$ cat src/rtl/aiv_pixel_sampler_pkg.sv
// +----------------------------------------------------------------------+
// | Module      : aiv_pixel_sampler_pkg                                  |
// | Description : PAL 576i active-window timing defaults and helpers     |
// |               shared by the AIV pixel sampler.                       |
// | Revision    : 1.0 - initial release                                  |
// +----------------------------------------------------------------------+
`default_nettype none

package aiv_pixel_sampler_pkg;

   // Default source timing: 16 MHz BBC pixel sampled on a 96 MHz clock
   localparam int DEF_CLKS_PER_PIXEL = 6;
   localparam int DEF_SAMPLE_PHASE   = 3;
   localparam int DEF_H_START        = 1200;
   localparam int DEF_ACTIVE_PIXELS  = 640;
   localparam int DEF_V_START        = 23;
   localparam int DEF_ACTIVE_LINES   = 256;
   localparam int DEF_MAX_LINE_CLKS  = 7000;

   // Counter widths
   localparam int HCOUNT_W = 13;
   localparam int PHASE_W  = 3;
   localparam int PIX_W    = 10;
   localparam int LINE_W   = 9;

   typedef logic [HCOUNT_W-1:0] hcount_t;
   typedef logic [PHASE_W-1:0]  phase_t;
   typedef logic [PIX_W-1:0]    pix_t;
   typedef logic [LINE_W-1:0]   line_t;

   // Interlaced frame row: odd field on even rows, even field on odd rows
   function automatic logic [9:0] frame_y(input line_t active_line, input logic field_odd);
      return {active_line, ~field_odd};
   endfunction

endpackage

`default_nettype wire

$ cat src/rtl/rising_edge_detect.sv
// +----------------------------------------------------------------------+
// | Module      : rising_edge_detect                                     |
// | Description : Single-cycle pulse on a 0->1 transition of in.         |
// | Revision    : 1.0 - initial release                                  |
// +----------------------------------------------------------------------+
`default_nettype none

module rising_edge_detect (
   input  logic clk,
   input  logic reset,
   input  logic in,
   output logic pulse
);

   logic in_d;

   // Remember previous input level
   always_ff @(posedge clk) begin
      if (reset) in_d <= 1'b0;
      else       in_d <= in;
   end

   assign pulse = in & ~in_d;

endmodule

`default_nettype wire

$ cat src/rtl/aiv_pixel_sampler.sv
// +----------------------------------------------------------------------+
// | Module      : aiv_pixel_sampler                                      |
// | Description : Samples one RGB111 pixel per source pixel period in    |
// |               the PAL 576i active window and emits it with frame     |
// |               coordinates as a one-cycle strobe.                     |
// | Revision    : 1.0 - initial release                                  |
// +----------------------------------------------------------------------+
`default_nettype none

module aiv_pixel_sampler
   import aiv_pixel_sampler_pkg::*;
#(
   parameter int CLKS_PER_PIXEL = DEF_CLKS_PER_PIXEL,
   parameter int SAMPLE_PHASE   = DEF_SAMPLE_PHASE,
   parameter int H_START        = DEF_H_START,
   parameter int ACTIVE_PIXELS  = DEF_ACTIVE_PIXELS,
   parameter int V_START        = DEF_V_START,
   parameter int ACTIVE_LINES   = DEF_ACTIVE_LINES,
   parameter int MAX_LINE_CLKS  = DEF_MAX_LINE_CLKS
) (
   input  logic       clk,
   input  logic       reset,
   input  logic       hsync,
   input  logic       vsync,
   input  logic       isFieldOdd,
   input  logic [2:0] rgb_in,
   output logic       pixel_valid,
   output logic [2:0] pixel_rgb,
   output logic [9:0] pixel_x,
   output logic [9:0] pixel_y,
   output logic       line_done,
   output logic       frame_start,
   output logic       locked
);

   localparam hcount_t H_START_C   = hcount_t'(H_START);
   localparam hcount_t MAX_CLKS_C  = hcount_t'(MAX_LINE_CLKS);
   localparam phase_t  PHASE_LAST  = phase_t'(CLKS_PER_PIXEL - 1);
   localparam phase_t  PHASE_SAMP  = phase_t'(SAMPLE_PHASE);
   localparam pix_t    PIX_END     = pix_t'(ACTIVE_PIXELS);
   localparam pix_t    PIX_LAST    = pix_t'(ACTIVE_PIXELS - 1);
   localparam line_t   LINE_FIRST  = line_t'(V_START);
   localparam line_t   LINE_END    = line_t'(V_START + ACTIVE_LINES);
   localparam line_t   LINE_SAT    = '1;

   logic    hs_edge;
   logic    vs_edge;
   hcount_t h_count;
   line_t   line_count;
   phase_t  phase;
   pix_t    pix_count;
   logic    field_odd;
   logic    line_active;
   logic    sample;

   rising_edge_detect u_hs_edge (
      .clk   (clk),
      .reset (reset),
      .in    (hsync),
      .pulse (hs_edge)
   );

   rising_edge_detect u_vs_edge (
      .clk   (clk),
      .reset (reset),
      .in    (vsync),
      .pulse (vs_edge)
   );

   // Clocks since line start; saturation marks a missing hsync
   always_ff @(posedge clk) begin
      if (reset)                     h_count <= '0;
      else if (hs_edge)              h_count <= '0;
      else if (h_count != MAX_CLKS_C) h_count <= h_count + 1'b1;
   end

   // Line index within the field; a coincident vsync edge wins over hsync
   always_ff @(posedge clk) begin
      if (reset)                                  line_count <= '0;
      else if (vs_edge)                           line_count <= '0;
      else if (hs_edge && line_count != LINE_SAT) line_count <= line_count + 1'b1;
   end

   // Field parity and lock: gained on vsync, lost when a line overruns
   always_ff @(posedge clk) begin
      if (reset) begin
         field_odd <= 1'b0;
         locked    <= 1'b0;
      end else if (vs_edge) begin
         field_odd <= isFieldOdd;
         locked    <= 1'b1;
      end else if (h_count == MAX_CLKS_C) begin
         locked    <= 1'b0;
      end
   end

   // Pixel phase and pixel index, realigned at every hsync edge
   always_ff @(posedge clk) begin
      if (reset || hs_edge) begin
         phase     <= '0;
         pix_count <= '0;
      end else if (h_count >= H_START_C) begin
         if (phase == PHASE_LAST) begin
            phase <= '0;
            if (pix_count != PIX_END) pix_count <= pix_count + 1'b1;
         end else begin
            phase <= phase + 1'b1;
         end
      end
   end

   assign line_active = locked && (line_count >= LINE_FIRST) && (line_count < LINE_END);

   // A mid-line hsync edge aborts the sample in the same cycle
   assign sample = line_active && (h_count >= H_START_C) && (pix_count < PIX_END)
                   && (phase == PHASE_SAMP) && !hs_edge;

   // Registered pixel strobe; coordinates and colour hold between strobes
   always_ff @(posedge clk) begin
      if (reset) begin
         pixel_valid <= 1'b0;
         pixel_rgb   <= '0;
         pixel_x     <= '0;
         pixel_y     <= '0;
         line_done   <= 1'b0;
         frame_start <= 1'b0;
      end else begin
         pixel_valid <= sample;
         line_done   <= sample && (pix_count == PIX_LAST);
         frame_start <= vs_edge && isFieldOdd;
         if (sample) begin
            pixel_rgb <= rgb_in;
            pixel_x   <= pix_count;
            pixel_y   <= frame_y(line_count - LINE_FIRST, field_odd);
         end
      end
   end

endmodule

`default_nettype wire

$ cat config.mk
export PLATFORM = asap7
export DESIGN_NAME = aiv_pixel_sampler
export DESIGN_NICKNAME = d
export VERILOG_FILES = /design/src/rtl/aiv_pixel_sampler_pkg.sv /design/src/rtl/rising_edge_detect.sv /design/src/rtl/aiv_pixel_sampler.sv
export SDC_FILE = /design/constraint.sdc
export NUM_CORES = 1
export LEC_CHECK = 0
export BUFFER_PORTS_ARGS = -buffer_cell BUFx2_ASAP7_75t_R
export CAP_MARGIN = 15
export CORE_MARGIN = 3
export CORE_UTILIZATION = 36
export CORNER = BC
export DETAILED_ROUTE_END_ITERATION = 12
export PLACE_DENSITY = 0.61
export SYNTH_ARGS = -nofsm -noshare
export SYNTH_HDL_FRONTEND = slang
export SYNTH_HIERARCHICAL = 1
export SYNTH_MINIMUM_KEEP_SIZE = 0
export SYNTH_SLANG_ARGS = --single-unit
$ cat constraint.sdc
# times in ps, capacitances in fF
create_clock -name clk -period 285 [get_ports clk]
set_input_delay 28.5 -clock clk [delete_from_list [all_inputs] [get_ports clk]]
set_output_delay 28.5 -clock clk [all_outputs]
set_load 1 [all_outputs]
==> out/metrics.yaml, run 1 <==
cp.arrival_ps: 281
cts_max_level: 3
grt_pass1_wl_mm: 1.28
m3_length_um: 344
dr_wl_m4_um: 74
power_density_nw_per_um2: 14500
core.rowCount: 40
ys_warn_count: 34
internal-power_uw: 586
drive_above_1_share_pct: 36.3
timing.final.setup_violations: 0
clkPwrFrac_pct: 49.1
drt.antenna.violating_nets: 0
grt-ovfl-total: 0
drc_errors: 0
core_um2: 119
syn_area_per_cell_um2: 0.131
outcome: "finished, final reports clean"
power.leakage_nw: 32.4
path_clk_slew_ps: 16
cp-endpoint: "pixel_y[4]"
hp-class: "in -> reg"
end_kind: "flop"
vias_per_cell: 6.30
rsz0062_at_grt: "false"
drtPass1Iterations: 3
post-route-min-period_ps: 242
switchingPower_uw: 144
cts_tree: "built"
grt_pass1_vias: 2602
maxCapViolations: 0
placed_area_um2: 47.7
tightest_slew_ps: 125
drv_slew: 0
cts_max_path_buffers: 2
critPathRequiredTime_ps: 324
synth_area_um2: 44.2
p_sw_share_pct: 19.8
final_area_um2: 50.4
cp-start-kind: "flop"
dp.final_hpwl_um: 603
die-area_um2: 292
start_util_pct: 37.1
ir_drop_v: 0.00537
port_buffers: 34
grt_usage_pct: 3.36
rr_endpoint: "pixel_y[4]"
clock-root-buffer: "BUFx4"
pwr-share-seq_pct: 47.8
setup_ws_ps: 43.0
routed.top_layer: "M5"
crit_type: "reg -> reg"
hold_viol: 0
finalClockSkew_ps: 2.42
wl_per_cell_um: 1.76
m2_length_um: 359
r2r_setup_slack_ps: 43
reg2regPathDepth: 6
drt_wl_total_um: 799
nNetsFinal: 378
comb_power_share_pct: 3.1
cts_inserted_buffers: 9
synth-seq-cells: 65
dp_slack_ps: 39.3
synthToLayoutAreaGrowth_pct: 14.2
ys_types: 29
die_w_um: 17.1
gp_congestion: 0.522
reg2reg_from: "line_count[0]"
vias: 2866
synthCells: 338
final_common_cell: "DFFHQNx1"
crit_path_start: "line_count[0]"
slew_headroom_pct: 60.9
cts_setup_buffers: 0
hp-start: "isFieldOdd"
fmax_mhz: 4130
grt_max_degree: 25
critPathMaxFanout: 24
ys_seq_area_share_pct: 42.9
final_cell_mix: "DFFHQNx1 (65), INVx1 (50), BUFx2 (38)"
diodes: 0
drtIter0Drc: 129
fin_crit_sh_pct: 84.9
ios: 35
insertion_delay_ps: 46
fin_setup_tns_ps: 0
cts_sinks: 65
dieHeight_um: 17.1
syn-num-nets: 346
[synthesized netlist by cell type]
master | n | area share (%)
AO211x2 | 2 | 1.1
AOI21x1 | 5 | 1.3
INVx2 | 2 | 0.26
AND2x4 | 4 | 1.3
NAND2x1 | 13 | 2.6
OA211x2 | 29 | 7.7
AND3x1 | 22 | 4.4
OAI21x1 | 10 | 2.6
NOR3x1 | 1 | 0.36
XOR2x2 | 7 | 2.5
BUFx6f | 2 | 0.66
OA21x2 | 10 | 2.3
OR5x1 | 4 | 1.1
OR3x1 | 28 | 5.5
INVx1 | 50 | 5.0
AND4x1 | 2 | 0.46
AND5x1 | 2 | 0.53
AOI211x1 | 3 | 1.2
OR4x1 | 12 | 2.8
AO21x1 | 11 | 2.2
OA31x2 | 1 | 0.50
OR3x2 | 1 | 0.23
OR2x2 | 7 | 1.4
NOR2x1 | 11 | 2.2
BUFx2 | 15 | 2.5
AND2x2 | 11 | 2.2
XNOR2x2 | 5 | 1.8
BUFx3 | 3 | 0.59
DFFHQNx1 | 65 | 43
[state kept, by name, summed over array words and instances, names as in the netlist]
register / cells
pixel_y: 10
field_odd: 1
pixel_x: 10
pix_count: 10
h_count: 13
u_vs_edge/in_d: 1
line_done: 1
frame_start: 1
phase: 3
u_hs_edge/in_d: 1
locked: 1
pixel_rgb: 3
line_count: 9
pixel_valid: 1
[per-layer routing]
| metal | vias up | global-route usage (%) |
|---|---|---|
| M7 | - | 0 |
| M6 | 0 | 0 |
| M5 | 0 | 1.02 |
| M4 | 27 | 1.80 |
| M3 | 102 | 5.60 |
| M2 | 1524 | 8.08 |
| M1 | 1213 | - |
[power by group through the flow]
stage                     clock network, mW  registers (mW)  logic, mW
after global routing                  0.372           0.349     0.0242
after floorplan                           0           0.360     0.0190
final                                 0.358           0.349     0.0228
after CTS                             0.362           0.349     0.0231
after global placement                    0           0.361     0.0220
after detailed placement                  0           0.361     0.0222
[worst min path at each step]
stage,to,slack [ps],cells after the start
after floorplan,frame_start,30,1
after global placement,line_count[8],42,1
after detailed placement,frame_start,42,2
after CTS,frame_start,3,3
after global routing,frame_start,2,3
final,frame_start,4,3
[timing repair]
action                     CTS  global route
resized for setup            0             0
hold endpoints to repair     3             0
setup endpoints to repair    0             0
hold buffers                 3             0
[final cells by class]
cell class | instances | area, um^2
clock inverter | 1 | 0.0729
timing repair buffer | 41 | 3.05
inverter | 52 | 2.30
clock buffer | 15 | 2.45
multi-input combinational | 201 | 21.3
sequential | 65 | 19.0
tap | 80 | 2.33
fill | 592 | 68.5
[critical path, stage by stage, from the launching register on]
cell	delay [ps]
DFFHQNx1	58
OA31x2	39
OA21x2	19
XNOR2x2	45
NOR2x1	12
BUFx3	29
OA211x2	26
[stage by stage]
stage	cells	util [%]	total power, mW	hold slack, ps
finish	455	42.4	0.730	3.57
global route	455	42.4	0.745	2.13
CTS	455	42.4	0.735	2.58
detailed placement	436	40.1	0.384	42.0
global placement	436	40.1	0.383	41.6
floorplan	338	-	0.379	29.5
[logic make-up after synthesis]
group / count (synthesis) / synth area share (%)
AO/OA/AOI/OAI: 71 / 18.8
XOR/XNOR: 12 / 4.36
buffers and inverters: 72 / 8.94
flip-flops: 65 / 42.9
AND/OR/NAND/NOR: 118 / 25.0
Note: power is estimated with default switching activity, not from simulation.
==> run 2, diff against run 1 <==
--- a/config.mk
+++ b/config.mk
@@ -11,7 +11,7 @@
 export CORE_UTILIZATION = 36
 export CORNER = BC
 export DETAILED_ROUTE_END_ITERATION = 12
-export PLACE_DENSITY = 0.61
+export PLACE_DENSITY = 0.63
 export SYNTH_ARGS = -nofsm -noshare
 export SYNTH_HDL_FRONTEND = slang
 export SYNTH_HIERARCHICAL = 1
==> constraint.sdc (replaced) <==
# times in ps, capacitances in fF
create_clock -name clk -period 200 [get_ports clk]
set_input_delay 20 -clock clk [delete_from_list [all_inputs] [get_ports clk]]
set_output_delay 20 -clock clk [all_outputs]
set_load 1 [all_outputs]
==> run 2 against run 1 <==
  * Clock power grew 2%
  * Sequential cell count is the same
  * Sequential power rose by 42%
  * Clock-buffer cell count unchanged
  * Core utilization grew 2.8 points
  * Global-route usage increased by 0.12 points
  * Critical path type unchanged
  * Largest cell class unchanged
  * Largest power group is now sequential cells
==> out/metrics.yaml, run 2 (synthesis gave the netlist of run 1 again) <==
critPathMaxFanout: 13  # -46%
die-area_um2: 292  # unchanged
holdWs_ps: 5.34  # +1.77 ps
end_kind: "flop"
cts_max_level: 3  # unchanged
hp-class: "in -> reg"
cts_tree: "built"
outcome: "finished, final reports clean"
timing.final.setup_violations: 0  # unchanged
start_util_pct: 37.1  # unchanged
ir_drop_v: 0.00809  # +51%
drv_slew: 0  # unchanged
drc_errors: 0  # unchanged
finalClockSkew_ps: 2.62  # +0.201 ps
cp-endpoint: "pixel_y[6]"
maxCapViolations: 0  # unchanged
pwr-share-seq_pct: 54.9  # +7.1 points
power.leakage_nw: 38.0  # +17%
instances_no_fill: 499  # +9.7%
regMostFlops: "h_count"
comb_power_share_pct: 4.7  # +1.6 points
vias_per_cell: 6.15  # -2.4%
hold_viol: 0  # unchanged
core.rowCount: 40  # unchanged
largest_register_ffs: 13  # unchanged
grt_max_degree: 25  # unchanged
switchingPower_uw: 197  # +36%
grt_pass1_wl_mm: 1.30  # +1.6%
crit_path_start: "phase[0]"
drt.antenna.violating_nets: 0  # unchanged
tightest_slew_ps: 93.1  # -32.0 ps
core_um2: 119  # unchanged
synthToLayoutAreaGrowth_pct: 21.6
fin_crit_sh_pct: 99.7  # +15 points
grt-ovfl-total: 0  # unchanged
grt_usage_pct: 3.47  # +0.12 points
dp.cells: 475  # +8.9%
drtIter0Drc: 76  # -41%
setup_ws_ps: 0.677  # -42.3 ps
drive_above_1_share_pct: 43.4  # +7.2 points
drt_wl_total_um: 817  # +2.3%
slew_headroom_pct: 70.9  # +10 points
nNetsFinal: 422  # +12%
vias: 3067  # +7.0%
power_density_nw_per_um2: 16800  # +16%
cp-start-kind: "flop"
dp.final_hpwl_um: 632  # +4.9%
clock-root-buffer: "BUFx4"
ios: 35  # unchanged
insertion_delay_ps: 46  # about the same
cts_sinks: 65  # unchanged
cts_inserted_buffers: 9  # unchanged
r2r_setup_slack_ps: 0.7  # -42 ps
fmax_mhz: 5020  # +21%
p_total_uw: 902  # +24%
final_cell_mix: "DFFHQNx1 (63), INVx1 (50), BUFx2 (44)"
dp_slack_ps: -7.36  # -46.6 ps
drtPass1Iterations: 4  # +1
nFillCells: 585  # -1.2%
multi_input_area_um2: 21.3  # unchanged
internal-power_uw: 705  # +20%
crit_type: "reg -> reg"
grt_pass1_vias: 2832  # +8.8%
final_area_um2: 53.7  # +6.5%
fin_setup_tns_ps: 0  # unchanged
path_clk_slew_ps: 16  # about the same
critPathRequiredTime_ps: 245  # -79 ps
rr_endpoint: "pixel_y[6]"
post-route-min-period_ps: 199  # -42.7 ps
wl_per_cell_um: 1.64  # -6.8%
rsz0062_at_grt: "true"
seq_area_um2: 19.0  # +0.15%
hold_depth: 3  # unchanged
final_common_cell: "DFFHQNx1"
final_util_pct: 45.2  # +2.8 points
die_w_um: 17.1  # unchanged
placed_area_um2: 51.4  # +7.8%
reg2reg_from: "phase[0]"
diodes: 0  # unchanged
p_sw_share_pct: 21.8  # +2.1 points
gp_congestion: 0.524  # +0.36%
cts_max_path_buffers: 2  # unchanged
port_buffers: 34  # unchanged
dieHeight_um: 17.1  # unchanged
clkPwrFrac_pct: 40.4  # -8.7 points
reg2regPathDepth: 6  # unchanged
cp.arrival_ps: 245  # -36 ps
[run 2: changes by cell type in the layout (fill, tap and decap cells not counted)]
cell,delta
BUFx3,+34
BUFx24,-2
DFFHQNx2,+2
BUFx6f,+5
DFFHQNx1,-2
BUFx4f,+2
BUFx2,+6
BUFx12,-1
[run 2: metal layers]
metal	GRT usage, %	up-vias	wire length [um]
M2	8.23	1624	379
M5	1.00	0	19
M6	0	0	0
M7	0	-	0
M1	-	1301	-
M4	1.88	21	74
M3	5.93	121	343
[run 2: power groups by stage]
stage / Clock, mW / Sequential (mW) / Combinational [mW]
6_report: 0.364 / 0.495 / 0.0424
5_1_grt: 0.386 / 0.495 / 0.0445
4_1_cts: 0.371 / 0.495 / 0.0426
3_5_place_dp: 0 / 0.513 / 0.0392
3_3_place_gp: 0 / 0.513 / 0.0390
2_1_floorplan: 0 / 0.513 / 0.0271
[run 2: timing repair]
action / CTS / global route
setup buffers: 0 / 0
pin swaps: 2 / 0
endpoints found under the setup margin: 12 / 13
hold buffers: 8 / 0
endpoints found under the hold margin: 4 / 0
resized for setup: 1 / 0
[run 2: layout make-up]
cell class                      instances  share of cell area [%]
Inverter                               52                    4.29
Tap cell                               80                    4.34
Timing Repair Buffer                   85                    13.2
Clock buffer                           15                    3.07
Sequential cell                        65                    35.3
Multi-Input combinational cell        201                    39.6
Clock inverter                          1                   0.136
[run 2: how the worst min path moves through the flow]
stage | from | slack [ps] | end
4_1_cts | reset | 3 | pixel_y[7]
6_report | reset | 5 | pixel_y[7]
5_1_grt | reset | 4 | pixel_y[7]
3_3_place_gp | isFieldOdd | 35 | frame_start
3_5_place_dp | isFieldOdd | 35 | frame_start
2_1_floorplan | isFieldOdd | 21 | frame_start
[run 2: worst max-delay path, stage by stage, from the launching register on]
cell and delay, ps:
DFFHQNx2 51, OR3x1 23, OA211x2 27, OR3x2 28, BUFx6f 18, OR4x1 23
OA211x2 27
==> run 3, diff against run 2 <==
--- a/config.mk
+++ b/config.mk
@@ -5,13 +5,14 @@
 export SDC_FILE = /design/constraint.sdc
 export NUM_CORES = 1
 export LEC_CHECK = 0
-export BUFFER_PORTS_ARGS = -buffer_cell BUFx2_ASAP7_75t_R
+export ABC_CLOCK_PERIOD_IN_PS = 200
 export CAP_MARGIN = 15
 export CORE_MARGIN = 3
 export CORE_UTILIZATION = 36
 export CORNER = BC
 export DETAILED_ROUTE_END_ITERATION = 12
-export PLACE_DENSITY = 0.63
+export DONT_BUFFER_PORTS = 1
+export PLACE_DENSITY = 0.6
 export SYNTH_ARGS = -nofsm -noshare
 export SYNTH_HDL_FRONTEND = slang
 export SYNTH_HIERARCHICAL = 1
==> run 3 against run 2 <==
  * Routed wire length increased by 4.5%
  * Sequential share of layout area grew 0.72 points
  * Cell count fell by 5.2%
  * Register-to-register slack hardly changed
  * Largest power group unchanged
  * Highest routed layer unchanged
==> out/metrics.yaml, run 3 (synthesis gave the netlist of run 1 again) <==
outcome: "finished, final reports clean"
cts_max_level: 3  # unchanged
cts_inserted_buffers: 9  # unchanged
cts_tree: "built"
power_density_nw_per_um2: 18800  # +12%
start_util_pct: 37.1  # unchanged
holdWs_ps: 4.58  # -0.758 ps
drt.antenna.violating_nets: 0  # unchanged
grt_usage_pct: 3.56  # +0.087 points
vias_per_cell: 6.30  # +2.6%
fin_crit_sh_pct: 100  # +0.33 points
dieHeight_um: 17.1  # unchanged
insertion_delay_ps: 46  # about the same
path_clk_slew_ps: 16  # about the same
finalClockSkew_ps: 2.79  # +0.166 ps
hp-class: "in -> reg"
final_util_pct: 44.2  # -0.93 points
clock-root-buffer: "BUFx4"
p_total_uw: 988  # +9.5%
die-area_um2: 292  # unchanged
drc_errors: 0  # unchanged
fmax_mhz: 5000  # -0.33%
timing.final.setup_violations: 0  # unchanged
dp_slack_ps: -4.59  # +2.77 ps
gp_congestion: 0.511  # -2.3%
cts_max_path_buffers: 2  # unchanged
regMostFlops: "h_count"
largest_register_ffs: 13  # unchanged
final_cell_mix: "DFFHQNx1 (64), INVx1 (50), BUFx3 (40)"
grt_max_degree: 25  # unchanged
grt-ovfl-total: 0  # unchanged
critical-path-slowest-cell: "DFFHQNx1"
final_common_cell: "DFFHQNx1"
cts_sinks: 65  # unchanged
post-route-min-period_ps: 200  # +0.661 ps
drive_above_1_share_pct: 39.4  # -4.0 points
rsz0062_at_grt: "true"
nFillCells: 546  # -6.7%
cp.arrival_ps: 245  # about the same
tightest_slew_ps: 103  # +9.91 ps
vias: 2982  # -2.8%
diodes: 0  # unchanged
power.leakage_nw: 37.7  # -0.69%
drt_wl_total_um: 854  # +4.5%
core.rowCount: 40  # unchanged
slew_headroom_pct: 67.8  # -3.1 points
critPathMaxStageDelay_ps: 41  # -10 ps
dp.final_hpwl_um: 647  # +2.4%
maxCapViolations: 0  # unchanged
crit_type: "reg -> reg"
ios: 35  # unchanged
nNetsFinal: 398  # -5.7%
drtPass1Iterations: 3  # -1
fin_setup_tns_ps: 0  # unchanged
path_cells: "BUFx6f -> AO211x2 -> OA211x2 -> OR3x2 -> BUFx6f -> OR4x1 -> OA211x2"
m2_length_um: 370  # -2.4%
critPathRequiredTime_ps: 245  # about the same
end_kind: "flop"
core_um2: 119  # unchanged
grt_pass1_wl_mm: 1.33  # +2.5%
port_buffers: 0  # -100%
critPathMaxFanout: 7  # -6
dr_wl_m4_um: 84  # +14%
die_w_um: 17.1  # unchanged
wl_per_cell_um: 1.81  # +10%
drv_slew: 0  # unchanged
drtIter0Drc: 61  # -20%
cp-start-kind: "flop"
grt_pass1_vias: 2743  # -3.1%
m3_length_um: 379  # +10%
ir_drop_v: 0.00995  # +23%
synthToLayoutAreaGrowth_pct: 19.1
setup_ws_ps: 0.0158  # -0.661 ps
hold_viol: 0  # unchanged
==> run 3: layout make-up <==
cell class	instances	area, um^2	share of cell area (%)
multi-input cells	201	21.3	40.4
repair buffers	61	5.61	10.7
inverters	52	2.30	4.38
well taps	80	2.33	4.43
flip-flops and latches	65	19.0	36.0
clock buffers	14	2.13	4.05
==> run 3: path summary, 6_finish.rpt <==
kind	cells after the start	start	to	slack [ps]
max	7	h_count[8]	pixel_y[6]	0.02
min	3	reset	pixel_y[3]	5
max reg2reg	7	h_count[8]	pixel_y[6]	0.02
min reg2reg	1	line_count[8]	line_count[8]	41
==> run 3: through the flow <==
| stage | area [um^2] | cells |
|---|---|---|
| global placement | 49.2 | 443 |
| CTS | 52.3 | 470 |
| finish | 52.6 | 473 |
| global route | 52.6 | 473 |
| floorplan | 44.2 | 338 |
| detailed placement | 49.2 | 443 |
==> run 3: what timing repair did <==
item | CTS | global route
gates resized for setup | 0 | 4
hold buffers | 13 | 0
setup endpoints to repair | 0 | 27
endpoints found under the hold margin | 19 | 0
setup buffers | 0 | 1
==> run 3: power by group <==
part	total, mW	leakage, nW	switching (mW)	internal (mW)
logic	0.0402	25.1	0.0219	0.0183
clock network	0.453	1.87	0.173	0.280
registers	0.495	10.7	0.00206	0.493
total	0.988	37.7	0.196	0.792
==> run 3: critical path: cells and delay by family (launching register included) <==
| family | cells | cell delay [ps] |
|---|---|---|
| buffers and inverters | 2 | 36 |
| AO/OA/AOI/OAI | 3 | 66 |
| flip-flops | 1 | 41 |
| AND/OR/NAND/NOR | 2 | 55 |
==> run 3: layer usage <==
layer  global-route usage, %  part of all wire, %
M2                      8.09                   43
M3                      6.41                   44
M4                      1.99                  9.8
M5                     0.921                  2.2
M6                         0                    0
M7                         0                    0
